[config.mk]
export PLATFORM = asap7
export DESIGN_NAME = pipe_seq_ctrl
export DESIGN_NICKNAME = d
export VERILOG_FILES = /design/src/rtl/pipe_seq_ctrl.sv
export SDC_FILE = /design/constraint.sdc
export NUM_CORES = 1
export LEC_CHECK = 0
export BUFFER_PORTS_ARGS = -buffer_cell BUFx4_ASAP7_75t_R
export CAP_MARGIN = 10
export CORE_ASPECT_RATIO = 1.25
export CORE_MARGIN = 1
export CORE_UTILIZATION = 28
export CORNER = TC
export DETAILED_ROUTE_END_ITERATION = 6
export PLACE_DENSITY = 0.6
export SLEW_MARGIN = 10
export SYNTH_ARGS = -nofsm -noshare
export SYNTH_HDL_FRONTEND = slang
export SYNTH_SLANG_ARGS = --single-unit
[constraint.sdc]
# times in ps, capacitances in fF
create_clock -name clk -period 200 [get_ports clk]
set_input_delay 10 -clock clk [delete_from_list [all_inputs] [get_ports clk]]
set_output_delay 10 -clock clk [all_outputs]
set_load 5 [all_outputs]
[src/rtl/pipe_seq_ctrl.sv]
// Pipeline sequencing controller: per-cycle PC / IF/ID / ID/EX enable and flush
// controls, plus the drain -> push -> vector interrupt-entry sequence.
//
// state  | meaning
// -------+-----------------------------------------------------------
// RUN    | normal issue; handles branch flush, stalls, HLT, int_req
// DRAIN  | bubbles inserted so older instructions retire (cnt counts down)
// PUSH   | return PC written to stack once memory port is free
// VEC    | PC loads interrupt vector, int_ack pulses
// HALT   | front end frozen until int_req
module pipe_seq_ctrl #(
    parameter int DRAIN_CYCLES = 2,
    parameter int CNT_W        = 2
) (
    input  logic clk,
    input  logic rst,
    input  logic branch_taken,
    input  logic mem_busy,
    input  logic ld_use_hz,
    input  logic halt_instr,
    input  logic int_req,
    output logic pc_en,
    output logic if_id_en,
    output logic if_id_flush,
    output logic id_ex_flush,
    output logic push_pc,
    output logic pc_sel_vec,
    output logic int_ack,
    output logic halted
);

    typedef enum logic [2:0] {
        S_RUN,
        S_DRAIN,
        S_PUSH,
        S_VEC,
        S_HALT
    } state_t;

    localparam logic [CNT_W-1:0] CNT_LOAD = CNT_W'(DRAIN_CYCLES - 1);

    state_t           state;
    logic [CNT_W-1:0] cnt;

    always_ff @(posedge clk) begin
        if (rst) begin
            state <= S_RUN;
            cnt   <= '0;
        end else begin
            case (state)
                S_RUN: begin
                    if (branch_taken || mem_busy || ld_use_hz) begin
                        state <= S_RUN;
                    end else if (halt_instr) begin
                        state <= S_HALT;
                    end else if (int_req) begin
                        state <= S_DRAIN;
                        cnt   <= CNT_LOAD;
                    end
                end
                S_DRAIN: begin
                    if (cnt == '0) state <= S_PUSH;
                    else           cnt   <= cnt - CNT_W'(1);
                end
                S_PUSH: begin
                    if (!mem_busy) state <= S_VEC;
                end
                S_VEC: begin
                    if (!mem_busy) state <= S_RUN;
                end
                S_HALT: begin
                    if (int_req) begin
                        state <= S_DRAIN;
                        cnt   <= CNT_LOAD;
                    end
                end
                default: state <= S_RUN;
            endcase
        end
    end

    // Outputs are decoded from state and live inputs so a stall acts in the same cycle.
    always_comb begin
        pc_en       = 1'b0;
        if_id_en    = 1'b0;
        if_id_flush = 1'b0;
        id_ex_flush = 1'b0;
        push_pc     = 1'b0;
        pc_sel_vec  = 1'b0;
        int_ack     = 1'b0;
        halted      = 1'b0;
        if (!rst) begin
            case (state)
                S_RUN: begin
                    if (branch_taken) begin
                        pc_en       = 1'b1;
                        if_id_flush = 1'b1;
                        id_ex_flush = 1'b1;
                    end else if (mem_busy || ld_use_hz) begin
                        id_ex_flush = 1'b1;
                    end else if (halt_instr) begin
                        id_ex_flush = 1'b1;
                    end else if (int_req) begin
                        if_id_flush = 1'b1;
                    end else begin
                        pc_en    = 1'b1;
                        if_id_en = 1'b1;
                    end
                end
                S_DRAIN: begin
                    if_id_flush = 1'b1;
                    id_ex_flush = 1'b1;
                    pc_en       = branch_taken;
                end
                S_PUSH: begin
                    push_pc = !mem_busy;
                end
                S_VEC: begin
                    pc_sel_vec  = 1'b1;
                    if_id_flush = 1'b1;
                    pc_en       = !mem_busy;
                    int_ack     = !mem_busy;
                end
                S_HALT: begin
                    halted      = 1'b1;
                    id_ex_flush = 1'b1;
                end
                default: ;
            endcase
        end
    end

endmodule
# Yosys cells after proc, flatten, opt, wreduce, memory -nomap -nowiden
# Cells that the tools add are included.
# Widths: inputs -> output; s select.
[totals] input_bits=7 wordCells=64 out_inout_bits=8 reg_bits=5
[classes] mux=40 n_reduce_logical=11 eq_ne=10 n_addsub=1
[op_table] operator="$mux 1" count=25
[op_table] operator="$mux 3" count=6
[op_table] operator="$pmux 3 s5" count=1
[op_table] operator="$ne 2x2->1 const B" count=6
[op_table] operator="$mux 2" count=4
[op_table] operator="$eq 3x2->1 const B" count=2
[op_table] operator="$pmux 2 s3" count=1
[op_table] operator="$pmux 1 s2" count=2
[op_table] operator="$reduce_and 4->1" count=1
[op_table] operator="$reduce_or 2->1" count=2
[op_table] operator="$eq 3x1->1 const B" count=1
[op_table] operator="$eq 3x3->1 const B" count=1
[op_table] operator="$logic_not 3->1" count=1
[op_table] operator="$logic_or 1x1->1" count=3
[op_table] operator="$pmux 1 s3" count=1
[op_table] operator="$reduce_and 3->1" count=1
[op_table] operator="$reduce_bool 3->1" count=1
[op_table] operator="$logic_not 2->1" count=1
[op_table] operator="$sub 2x1->2 const B" count=1
[op_table] operator="$logic_not 1->1" count=1

# Longest topological paths before layout
# Gate-level depths: netlist of run 1.
[logic_depth] word_depth=6 ltp_mapped=5 mapped_depth_nobuf=4

# Worst setup path after synthesis of run 1
# OpenSTA, ideal clock, no wires.
[synth_timing] kind="flip-flop to output port" startpoint="register state[2]" endpoint="output pc_en" path_slack_ps=-0.3 t_arrival_ps=190.3 path_buffers=1 required_ps=190.0 stages_incl_launch_ff=6 cell_sequence="DFFHQNx1 -> BUFx3 -> INVx2 -> OR2x2 -> OR5x1 -> AOI21x1"
[synth_via] elab_chain_cells=3 word_cells_on_any_way=5 cone_classes="2 x eq/ne; 2 x mux; 1 x reduce/logical"
[synth_lines] item="start: declaration" line_no="42" text="state_t state;"
[synth_lines] item="start signal: assignment" line_no="47" text="state <= S_RUN;"
[synth_lines] item="start signal: assignment" line_no="53" text="state <= S_RUN;"
[synth_lines] item="start signal: assignment" line_no="55" text="state <= S_HALT;"
[synth_lines] item="$eq 3x2->1, or another cell as far along" line_no="93" text="case (state)"
[synth_lines] item="$pmux 1 s3 (*)" line_no="93"
[synth_lines] item="$mux 1 (*)" line_no="92" text="if (!rst) begin"
[synth_lines] item="end: declaration" line_no="22" text="output logic pc_en,"
# Every way passes the cells marked *; elsewhere a longest branch is shown, timed or not.

# Worst setup path in the final report of run 1
[layout_timing] startpoint="register state[1]" endpoint="output pc_en"
# The elaborated chain is that of the path after synthesis.

==> key figures, run 1 <==
Flow run
  • Max-Cap Viols: 0

Outcome
  • Run status: finished with violations
  • Failing checks: negative setup slack

Critical path
  • Worst-path fanout max: 3
  • Cell chain of the critical path: NAND2x1, OR2x2, OR5x1, AOI21x1, BUFx6f
  • Critical Path RT: 190 ps
  • Critical path class: reg -> out
  • Reg2Reg Setup Slack: -12 ps
  • Worst path max stage delay: 60 ps
  • Worst setup EP type: primary output
  • Slowest stage cell on the critical path: DFFHQNx1
  • Critical path arrival: 219 ps
  • Startpoint types: register

Final layout
  • Layout Cells excl Fill: 130
  • Most common cell after layout, fill and taps aside: INVx1
  • Commonest non-fill, non-tap cells in the layout: 13 x INVx1, 11 x BUFx6f, 9 x BUFx3
  • Finished Core Util: 50.33%
  • Antenna cells: 0
  • Post-layout nets: 100
  • Layout cell share with drive strength beyond 1: 51.09%
  • Area grow syn2layout: 67.40%
  • FILL cells: 142

Power and ir drop
  • Static leakage: 12.80 nW
  • Pwr Density: 10700 nW/um^2
  • Worst VDD drop: 4.670 mV

Timing
  • RSZ-0062 raised after global routing: yes
  • Headroom to the max-slew limit: 86.79%
  • Final min period: 228.7 ps
  • Tcrit/Tclk final: 114.3%
  • Clock skew: 1.905 ps
  • Fin worst setup slack: -28.68 ps
  • Max Slew Vio Count: 0
  • Fmax: 4373 MHz
  • Setup-failing EPs final: 11
  • Slew @ Worst Pin: 42.26 ps
  • Hold Vio Cnt, Final: 0

Synth
  • Cell variety after synth: 19
  • Top cells by area, synth: DFFHQNx1 22%, INVx1 9.2%, OR4x1 9.2%
  • #FFs+latches synth: 5
  • Cell taking the most area after synthesis: DFFHQNx1
  • Seq/Total Area, Yosys: 21.88%
  • Mapped Cells: 64
  • Post-synth top area share: 21.88%
  • Syn Nets: 71
  • Synth warnings: 1
  • Netlist Area Pre-Place: 6.663 um^2
  • Per-instance average area after synthesis: 0.1041 um^2

Die
  • Starting Density: 30.06%
  • FP Rows: 19
  • Die height: 7.454 um
  • Chip width: 6.363 um
  • DIE AREA: 47.43 um^2
  • Num ports: 15
  • Core box area: 22.16 um^2

Global routing
  • Pin count of the biggest net entering global routing: 13
  • Global-route wire length before repair: 288 um
  • GRT Total Usage: 4.787%
  • GRT overflow: 0
  • Number of global-route vias before repair: 674

Drt
  • Routed WL: 174 um
  • WL/cell: 1.338 um
  • DRC: 0
  • Initial DRC Count: 24
  • Vias/cell: 5.092
  • Vias: 662
  • DR pass1 iterations: 2
  • Detail Route Antenna Nets: 0

Clocking
  • Worst-Skew Late Latency: 37 ps
  • TritonCTS clock tree: done
  • CTS sink count: 5
  • Root buffer cell: BUFx2
  • Max Root-Sink Buffers: 2
  • CTS buffer count: 3
  • Clock transition at path regs: 16 ps
  • Htree depth: 1

Placement
  • IO Port Bufs: 14
  • Placed cells: 120
  • Dpl hpwl: 126.2 um
  • Gpl congestion: 0.4756

Hold path
  • Hold Crit Class: in -> reg
[sequential cells by signal, summed over array words and instances, names as in the netlist]
| name | flops |
|---|---|
| cnt | 2 |
| state | 3 |
[per-layer routing]
metal | GRT usage (%) | up-vias | wire, um
M7 | 0 | - | 0
M6 | 0 | 0 | 0
M5 | 2.611 | 0 | 9
M4 | 1.916 | 12 | 12
M3 | 10.29 | 33 | 93
M2 | 8.398 | 339 | 59
M1 | - | 278 | -
[cell usage after synthesis, drive strengths merged]
library cell	number
AND2	1
AND4	2
AO21	2
AO32	1
AOI21	4
AOI211	2
BUF	5
DFFHQN	5
INV	15
NAND2	5
OA21	2
OA211	4
OR2	2
OR3	6
OR4	6
OR5	2
[final cells by class]
cell class              instances  area (um^2)  area share (%)
inverters                      15       0.6853           6.144
well taps                      38        1.108           9.935
flip-flops and latches          5        1.458           13.07
clock buffers                   4       0.4228           3.791
repair buffers                 29        3.295           29.54
multi-input cells              39        4.184           37.52
[what timing repair did]
action                     CTS  global route
hold endpoints to repair     2             0
resized for setup           23             2
pin swaps                    7             3
setup endpoints to repair    9            11
hold buffers                 1             0
gates cloned                 0             0
setup buffers                5             0
[final timing paths]
check	from	depth (start not counted)	endpoint
worst max register to register	state[0]	6	state[0]
worst min register to register	cnt[1]	1	cnt[1]
worst max-delay path	state[1]	5	pc_en
worst min-delay path	int_req	3	state[2]
[power breakdown]
group / switching (mW) / internal (mW)
sequential: 0.000811 / 0.0316
combinational: 0.0170 / 0.0183
clock: 0.0155 / 0.0361
total: 0.0333 / 0.0860
[logic make-up after synthesis]
kind of cell	share of synthesized area (%)
simple gates	34.14
buf+inv	17.07
compound gates	26.91
flops	21.88
[per-stage QoR]
step	TNS, ps	total power, mW	worst slack [ps]	area (um^2)	hold slack, ps
global route	-273.5	0.1224	-36.20	11.15	9.128
global placement	0	0.06372	2.536	9.521	34.42
finish	-208.3	0.1194	-28.68	11.15	9.240
detailed placement	0	0.06388	0.8832	9.521	34.74
floorplan	0	0.05316	0.5427	6.663	22.62
CTS	-191.2	0.1187	-30.37	11.07	8.788
[worst max-delay path, delay by kind of cell, from the launching register on]
| kind | cells | cell delay [ps] |
|---|---|---|
| buffers and inverters | 1 | 21 |
| flip-flops | 1 | 60 |
| AND/OR/NAND/NOR | 3 | 84 |
| AO/OA/AOI/OAI | 1 | 15 |
Power figures use the tool's default switching activity.
==> inputs of run 2 (changes only) <==
--- a/config.mk
+++ b/config.mk
@@ -7,12 +7,11 @@
 export LEC_CHECK = 0
 export BUFFER_PORTS_ARGS = -buffer_cell BUFx4_ASAP7_75t_R
 export CAP_MARGIN = 10
-export CORE_ASPECT_RATIO = 1.25
-export CORE_MARGIN = 1
-export CORE_UTILIZATION = 28
+export CORE_AREA = 1 1 5.1 5.3
 export CORNER = TC
 export DETAILED_ROUTE_END_ITERATION = 6
-export PLACE_DENSITY = 0.6
+export DIE_AREA = 0 0 6.1 6.3
+export PLACE_DENSITY = 0.77
 export SLEW_MARGIN = 10
 export SYNTH_ARGS = -nofsm -noshare
 export SYNTH_HDL_FRONTEND = slang
==> run 2 against run 1 <==
- utilization is 19 points higher
- global-route usage is 1.2 points higher
- setup slack better by 0.63 ps
- combinational power is 8.2% higher
- critical path depth stayed put
- largest cell class unchanged
- routed wire length is 5.2% lower
- critical endpoint unchanged
- sequential share of layout area is 0.17 points lower
- final area is 1.3% higher
- clock-buffer cell count stayed put
- the flow still finishes with violations (negative setup slack)
- critical path type unchanged
- cell count is 3.8% lower
- via count is 3.0% higher
==> key figures, run 2 (synthesis results as in run 1) <==
Critical path
  • RR Endpoint: cnt[0] (was state[0])
  • Worst setup EP type: primary output (unchanged)
  • Cell chain of the critical path: INVx2, OR2x2, OR5x1, AOI21x1, BUFx6f (was NAND2x1, OR2x2, OR5x1, AOI21x1, BUFx6f)
  • Critical Path RT: 190 ps (about the same)
  • Slowest stage cell on the critical path: DFFHQNx1 (unchanged)
  • Worst-path fanout max: 3 (unchanged)
  • Critical path class: reg -> out (unchanged)
  • Reg2reg start: state[0] (unchanged)
  • FF-to-FF path depth: 5 (was 6)
  • Worst path max stage delay: 64 ps (was 60 ps)
  • Critical path arrival: 218 ps (was 219 ps)
  • Reg2Reg Setup Slack: -5 ps (was -12 ps)
  • Startpoint types: register (unchanged)

Final layout
  • Antenna cells: 0 (unchanged)
  • FILL cells: 77 (was 142)
  • Post-layout nets: 103 (was 100)
  • Layout cell share with drive strength beyond 1: 53.68% (was 51.09%)
  • Max reg flops: 3 (unchanged)
  • Most common cell after layout, fill and taps aside: BUFx6f (was INVx1)
  • Largest Register: state (unchanged)
  • Finished Core Util: 68.89% (was 50.33%)
  • Leading registers by flop count: state x3, cnt x2 (unchanged)
  • Commonest non-fill, non-tap cells in the layout: 16 x BUFx6f, 12 x INVx1, 8 x BUFx3 (was 13 x INVx1, 11 x BUFx6f, 9 x BUFx3)
  • Area grow syn2layout: 69.59% (was 67.40%)
  • Layout Cells excl Fill: 125 (was 130)

Timing
  • Setup-failing EPs final: 9 (was 11)
  • RSZ-0062 raised after global routing: yes (unchanged)
  • Clock skew: 1.475 ps (was 1.905 ps)
  • Fmax: 4385 MHz (was 4373 MHz)
  • Headroom to the max-slew limit: 86.59% (was 86.79%)
  • Max Slew Vio Count: 0 (unchanged)
  • Slew @ Worst Pin: 42.91 ps (was 42.26 ps)
  • Total negative setup slack: -136.8 ps (was -208.3 ps)
  • Fin worst setup slack: -28.05 ps (was -28.68 ps)
  • Final min period: 228.1 ps (was 228.7 ps)
  • Tcrit/Tclk final: 114.0% (was 114.3%)
  • Hold Vio Cnt, Final: 0 (unchanged)

Clocking
  • Max Root-Sink Buffers: 2 (unchanged)
  • Root buffer cell: BUFx2 (unchanged)
  • CTS sink count: 5 (unchanged)
  • TritonCTS clock tree: done (unchanged)
  • CTS buffer count: 3 (unchanged)
  • Worst-Skew Late Latency: 36 ps (was 37 ps)
  • Htree depth: 1 (unchanged)
  • Clock transition at path regs: 12 ps (was 16 ps)

Placement
  • IO Port Bufs: 14 (unchanged)
  • Pre-CTS WS: -4.327 ps (was 0.8832 ps)
  • Gpl congestion: 0.4792 (was 0.4756)
  • Placed cells: 108 (was 120)
  • Dpl hpwl: 107.2 um (was 126.2 um)

Die
  • Num ports: 15 (unchanged)
  • Starting Density: 40.62% (was 30.06%)
  • FP Rows: 15 (was 19)
  • Die height: 6.300 um (was 7.454 um)
  • Core box area: 16.40 um^2 (was 22.16 um^2)
  • DIE AREA: 38.43 um^2 (was 47.43 um^2)
  • Chip width: 6.100 um (was 6.363 um)

Outcome
  • Failing checks: negative setup slack (unchanged)
  • Run status: finished with violations (unchanged)

Drt
  • Vias/cell: 5.456 (was 5.092)
  • DRC: 0 (unchanged)
  • DR pass1 iterations: 3 (was 2)
  • WL/cell: 1.320 um (was 1.338 um)
  • Vias: 682 (was 662)
  • Routed WL: 165 um (was 174 um)
  • Detail Route Antenna Nets: 0 (unchanged)
  • Initial DRC Count: 4 (was 24)

Flow run
  • Max-Cap Viols: 0 (unchanged)

Hold path
  • Hold Path Depth: 3 (unchanged)
  • Hold Path End: state[2] (unchanged)
  • Hold Crit Class: in -> reg (unchanged)
  • HP Start: int_req (unchanged)

Power and ir drop
  • Psw: 30.92 uW (was 33.31 uW)
  • Pwr Density: 9140 nW/um^2 (was 10700 nW/um^2)
  • Logic pwr share: 37.0% (was 29.6%)
  • Static leakage: 13.96 nW (was 12.80 nW)
  • Worst VDD drop: 2.306 mV (was 4.670 mV)
  • Cell Int Power: 72.35 uW (was 86.05 uW)
  • Part of the power in registers: 31.6% (was 27.2%)
  • Switching portion of total power: 29.94% (was 27.90%)
  • Clk network pwr share: 31.4% (was 43.2%)
  • Pwr Total: 103.3 uW (was 119.4 uW)

Global routing
  • Number of global-route vias before repair: 662 (was 674)
  • Global-route wire length before repair: 285 um (was 288 um)
  • Pin count of the biggest net entering global routing: 9 (was 13)
  • GRT Total Usage: 5.982% (was 4.787%)
  • GRT overflow: 0 (unchanged)
[run 2: cell types whose count changed in the layout (fill, tap and decap cells not counted)]
cell	before	now
BUFx4f	1	0
INVx1	13	12
BUFx4	7	6
BUFx2	4	6
INVx2	2	3
BUFx6f	11	16
BUFx3	9	8
BUFx10	1	0
[run 2: per-stage QoR]
stage | instance area [um^2] | hold slack (ps)
2_1_floorplan | 6.663 | 22.62
3_3_place_gp | 8.938 | 34.07
3_5_place_dp | 8.938 | 34.60
4_1_cts | 11.05 | 10.93
5_1_grt | 11.30 | 12.02
6_report | 11.30 | 12.50
[run 2: worst max-delay path by stage]
stage	from	to	slack (ps)	cells after the start
6_report	state[2]	pc_en	-28	5
2_1_floorplan	state[2]	pc_en	0.5	5
3_5_place_dp	state[0]	pc_en	-4	5
3_3_place_gp	state[0]	state[0]	-3	5
4_1_cts	state[2]	pc_en	-31	5
5_1_grt	state[2]	pc_en	-32	5
[run 2: layout make-up]
type / instances / area, um^2 / area share (%)
Multi-Input combinational cell: 39 / 4.184 / 37.03
Inverter: 15 / 0.6998 / 6.194
Sequential cell: 5 / 1.458 / 12.90
Timing Repair Buffer: 32 / 3.791 / 33.55
Clock buffer: 4 / 0.2916 / 2.581
Tap cell: 30 / 0.8748 / 7.742
[run 2: power groups by stage]
| stage | sequential [mW] | clock (mW) | combinational, mW |
|---|---|---|---|
| after global routing | 0.0327 | 0.0341 | 0.0396 |
| final | 0.0327 | 0.0324 | 0.0382 |
| after detailed placement | 0.0333 | 0 | 0.0280 |
| after global placement | 0.0332 | 0 | 0.0280 |
| after CTS | 0.0327 | 0.0326 | 0.0367 |
| after floorplan | 0.0333 | 0 | 0.0198 |
[run 2: timing repair]
action	4_1_cts	5_1_grt
setup buffers	9	6
pin swaps	12	14
cloned	1	0
hold endpoints to repair	2	0
hold buffers	1	0
gates resized for setup	27	4
endpoints found under the setup margin	9	11
[run 2: critical path, delay by kind of cell (launching register included)]
family          cells  cell delay (ps)
compound gates      1               16
buf+inv             2               34
flops               1               64
simple gates        2               67
[run 2: routing by layer]
metal	wire, um	track usage (%)
M7	0	0
M6	0	0
M5	12	4.353
M4	16	2.294
M3	80	10.82
M2	56	12.08
==> inputs of run 3 (changes only) <==
--- a/config.mk
+++ b/config.mk
@@ -11,6 +11,7 @@
 export CORNER = TC
 export DETAILED_ROUTE_END_ITERATION = 6
 export DIE_AREA = 0 0 6.1 6.3
+export GPL_TIMING_DRIVEN = 0
 export PLACE_DENSITY = 0.77
 export SLEW_MARGIN = 10
 export SYNTH_ARGS = -nofsm -noshare
==> constraint.sdc (replaced) <==
# times in ps, capacitances in fF
create_clock -name clk -period 200 [get_ports clk]
set_input_delay 30 -clock clk [delete_from_list [all_inputs] [get_ports clk]]
set_output_delay 30 -clock clk [all_outputs]
set_load 5 [all_outputs]
==> run 3 against run 2 <==
- the flow still finishes with violations (negative setup slack)
- clock power about the same
- critical path depth unchanged
- flip-flop and latch count unchanged
- routed wire length down 2.4%
- first-iteration DRC count down 50%
- sequential share of layout area up 0.59 points
- register-to-register slack worse by 6 ps
- setup slack worse by 28 ps
- worst hold slack better by 1.6 ps
- die area unchanged
- power down 2.7%
- largest cell class unchanged
- largest power group unchanged
==> key figures, run 3 (synthesis results as in run 1) <==
Drt
  • Detail Route Antenna Nets: 0 (unchanged)
  • WL/cell: 1.331 um (was 1.320 um)
  • Vias/cell: 5.843 (was 5.456)
  • Routed WL: 161 um (was 165 um)
  • DRC: 0 (unchanged)
  • Vias: 707 (was 682)
  • Initial DRC Count: 2 (was 4)
  • DR pass1 iterations: 2 (was 3)

Critical path
  • Critical path arrival: 226 ps (was 218 ps)
  • Reg2reg start: state[0] (unchanged)
  • Critical Path RT: 170 ps (was 190 ps)
  • RR Endpoint: state[0] (was cnt[0])
  • Critical path class: reg -> out (unchanged)
  • Slowest stage cell on the critical path: DFFHQNx1 (unchanged)
  • Reg2Reg Setup Slack: -10 ps (was -5 ps)
  • FF-to-FF path depth: 6 (was 5)
  • Worst path max stage delay: 63 ps (was 64 ps)
  • Worst setup EP type: primary output (unchanged)
  • Startpoint types: register (unchanged)
  • Worst-path fanout max: 10 (was 3)
  • Cell chain of the critical path: BUFx3, OR3x1, AO21x1, AOI21x1, BUFx6f (was INVx2, OR2x2, OR5x1, AOI21x1, BUFx6f)

Global routing
  • Pin count of the biggest net entering global routing: 11 (was 9)
  • Global-route wire length before repair: 272 um (was 285 um)
  • Number of global-route vias before repair: 698 (was 662)
  • GRT Total Usage: 5.521% (was 5.982%)
  • GRT overflow: 0 (unchanged)

Final layout
  • Max reg flops: 3 (unchanged)
  • Most common cell after layout, fill and taps aside: BUFx6f (unchanged)
  • Finished Core Util: 65.87% (was 68.89%)
  • Leading registers by flop count: state x3, cnt x2 (unchanged)
  • Largest Register: state (unchanged)
  • Post-layout nets: 99 (was 103)
  • Area grow syn2layout: 62.15% (was 69.59%)
  • Antenna cells: 0 (unchanged)
  • Layout cell share with drive strength beyond 1: 49.45% (was 53.68%)
  • Commonest non-fill, non-tap cells in the layout: 14 x BUFx6f, 13 x INVx1, 8 x BUFx3 (was 16 x BUFx6f, 12 x INVx1, 8 x BUFx3)
  • Layout Cells excl Fill: 121 (was 125)

Timing
  • Max Slew Vio Count: 0 (unchanged)
  • Fmax: 3901 MHz (was 4385 MHz)
  • Hold Vio Cnt, Final: 0 (unchanged)
  • RSZ-0062 raised after global routing: yes (unchanged)
  • Hold WS: 14.10 ps (was 12.50 ps)
  • Tcrit/Tclk final: 128.2% (was 114.0%)
  • Final min period: 256.3 ps (was 228.1 ps)
  • Setup-failing EPs final: 10 (was 9)
  • Clock skew: 1.629 ps (was 1.475 ps)
  • Slew @ Worst Pin: 46.23 ps (was 42.91 ps)
  • Headroom to the max-slew limit: 85.55% (was 86.59%)
  • Fin worst setup slack: -56.34 ps (was -28.05 ps)
  • Total negative setup slack: -367.1 ps (was -136.8 ps)

Die
  • FP Rows: 15 (unchanged)
  • DIE AREA: 38.43 um^2 (unchanged)
  • Num ports: 15 (unchanged)
  • Starting Density: 40.62% (unchanged)
  • Chip width: 6.100 um (unchanged)
  • Die height: 6.300 um (unchanged)
  • Core box area: 16.40 um^2 (unchanged)

Clocking
  • Htree depth: 1 (unchanged)
  • Root buffer cell: BUFx2 (unchanged)
  • CTS buffer count: 3 (unchanged)
  • TritonCTS clock tree: done (unchanged)
  • Clock transition at path regs: 12 ps (about the same)
  • Worst-Skew Late Latency: 36 ps (about the same)
  • Cts hold-fix bufs: 0 (was 1)
  • Max Root-Sink Buffers: 2 (unchanged)
  • CTS sink count: 5 (unchanged)

Placement
  • IO Port Bufs: 12 (was 14)
  • Gpl congestion: 0.4751 (was 0.4792)
  • Placed cells: 106 (was 108)
  • Dpl hpwl: 107.1 um (was 107.2 um)

Flow run
  • Max-Cap Viols: 0 (unchanged)

Power and ir drop
  • Pwr Density: 9298 nW/um^2 (was 9140 nW/um^2)
  • Static leakage: 12.93 nW (was 13.96 nW)
  • Worst VDD drop: 2.882 mV (was 2.306 mV)

Hold path
  • Hold Path End: state[2] (unchanged)
  • Hold Path Depth: 2 (was 3)
  • Hold Crit Class: in -> reg (unchanged)
  • HP Start: rst (was int_req)

Outcome
  • Run status: finished with violations (unchanged)
  • Failing checks: negative setup slack (unchanged)
run 3: metrics by stage:
step / power [mW] / instance area, um^2 / setup slack (ps)
3_5_place_dp: 0.06103 / 8.865 / -30.54
4_1_cts: 0.09931 / 10.63 / -54.36
3_3_place_gp: 0.06088 / 8.865 / -30.54
6_report: 0.1005 / 10.80 / -56.34
5_1_grt: 0.1024 / 10.80 / -60.04
2_1_floorplan: 0.05348 / 6.765 / -5.574
run 3: worst max path at each step:
stage | from | endpoint | slack (ps) | cells after the start
floorplan | state[0] | pc_en | -6 | 4
global placement | state[0] | id_ex_flush | -31 | 5
detailed placement | state[0] | id_ex_flush | -31 | 5
CTS | state[0] | pc_en | -54 | 5
global route | state[0] | pc_en | -60 | 5
finish | state[1] | pc_en | -56 | 5
run 3: final cells by class:
class	instances	area [um^2]
inverter	15	0.7144
multi-input combinational	39	4.126
tap	30	0.8748
clock buffer	4	0.2916
timing repair buffer	23	2.741
sequential	5	1.458
buffer	5	0.5978
fill	98	5.599
run 3: routing by layer:
layer,vias up,routed length (um),GRT usage [%]
M2,371,51,10.45
M1,276,-,-
M6,0,0,0
M5,0,9,2.285
M4,12,19,2.523
M3,48,81,11.55
M7,-,0,0
run 3: report_power, final:
| group | leakage [nW] | switching, mW | total [mW] | internal [mW] |
|---|---|---|---|---|
| sequential | 1.10 | 0.000995 | 0.0328 | 0.0318 |
| combinational | 11.6 | 0.0168 | 0.0353 | 0.0185 |
| clock | 0.273 | 0.0124 | 0.0324 | 0.0200 |
| total | 12.9 | 0.0302 | 0.100 | 0.0703 |
run 3: critical path: cells and delay by family, from the launching register on:
| kind | cells | cell delay (ps) |
|---|---|---|
| DFF | 1 | 63 |
| and+or+nand+nor | 1 | 31 |
| AOI/OAI and AO/OA | 2 | 37 |
| buffers and inverters | 2 | 57 |
run 3: what timing repair did:
item | in CTS | in global routing
pin swaps | 8 | 0
resized for setup | 26 | 0
setup buffers | 9 | 2
setup endpoints to repair | 8 | 10
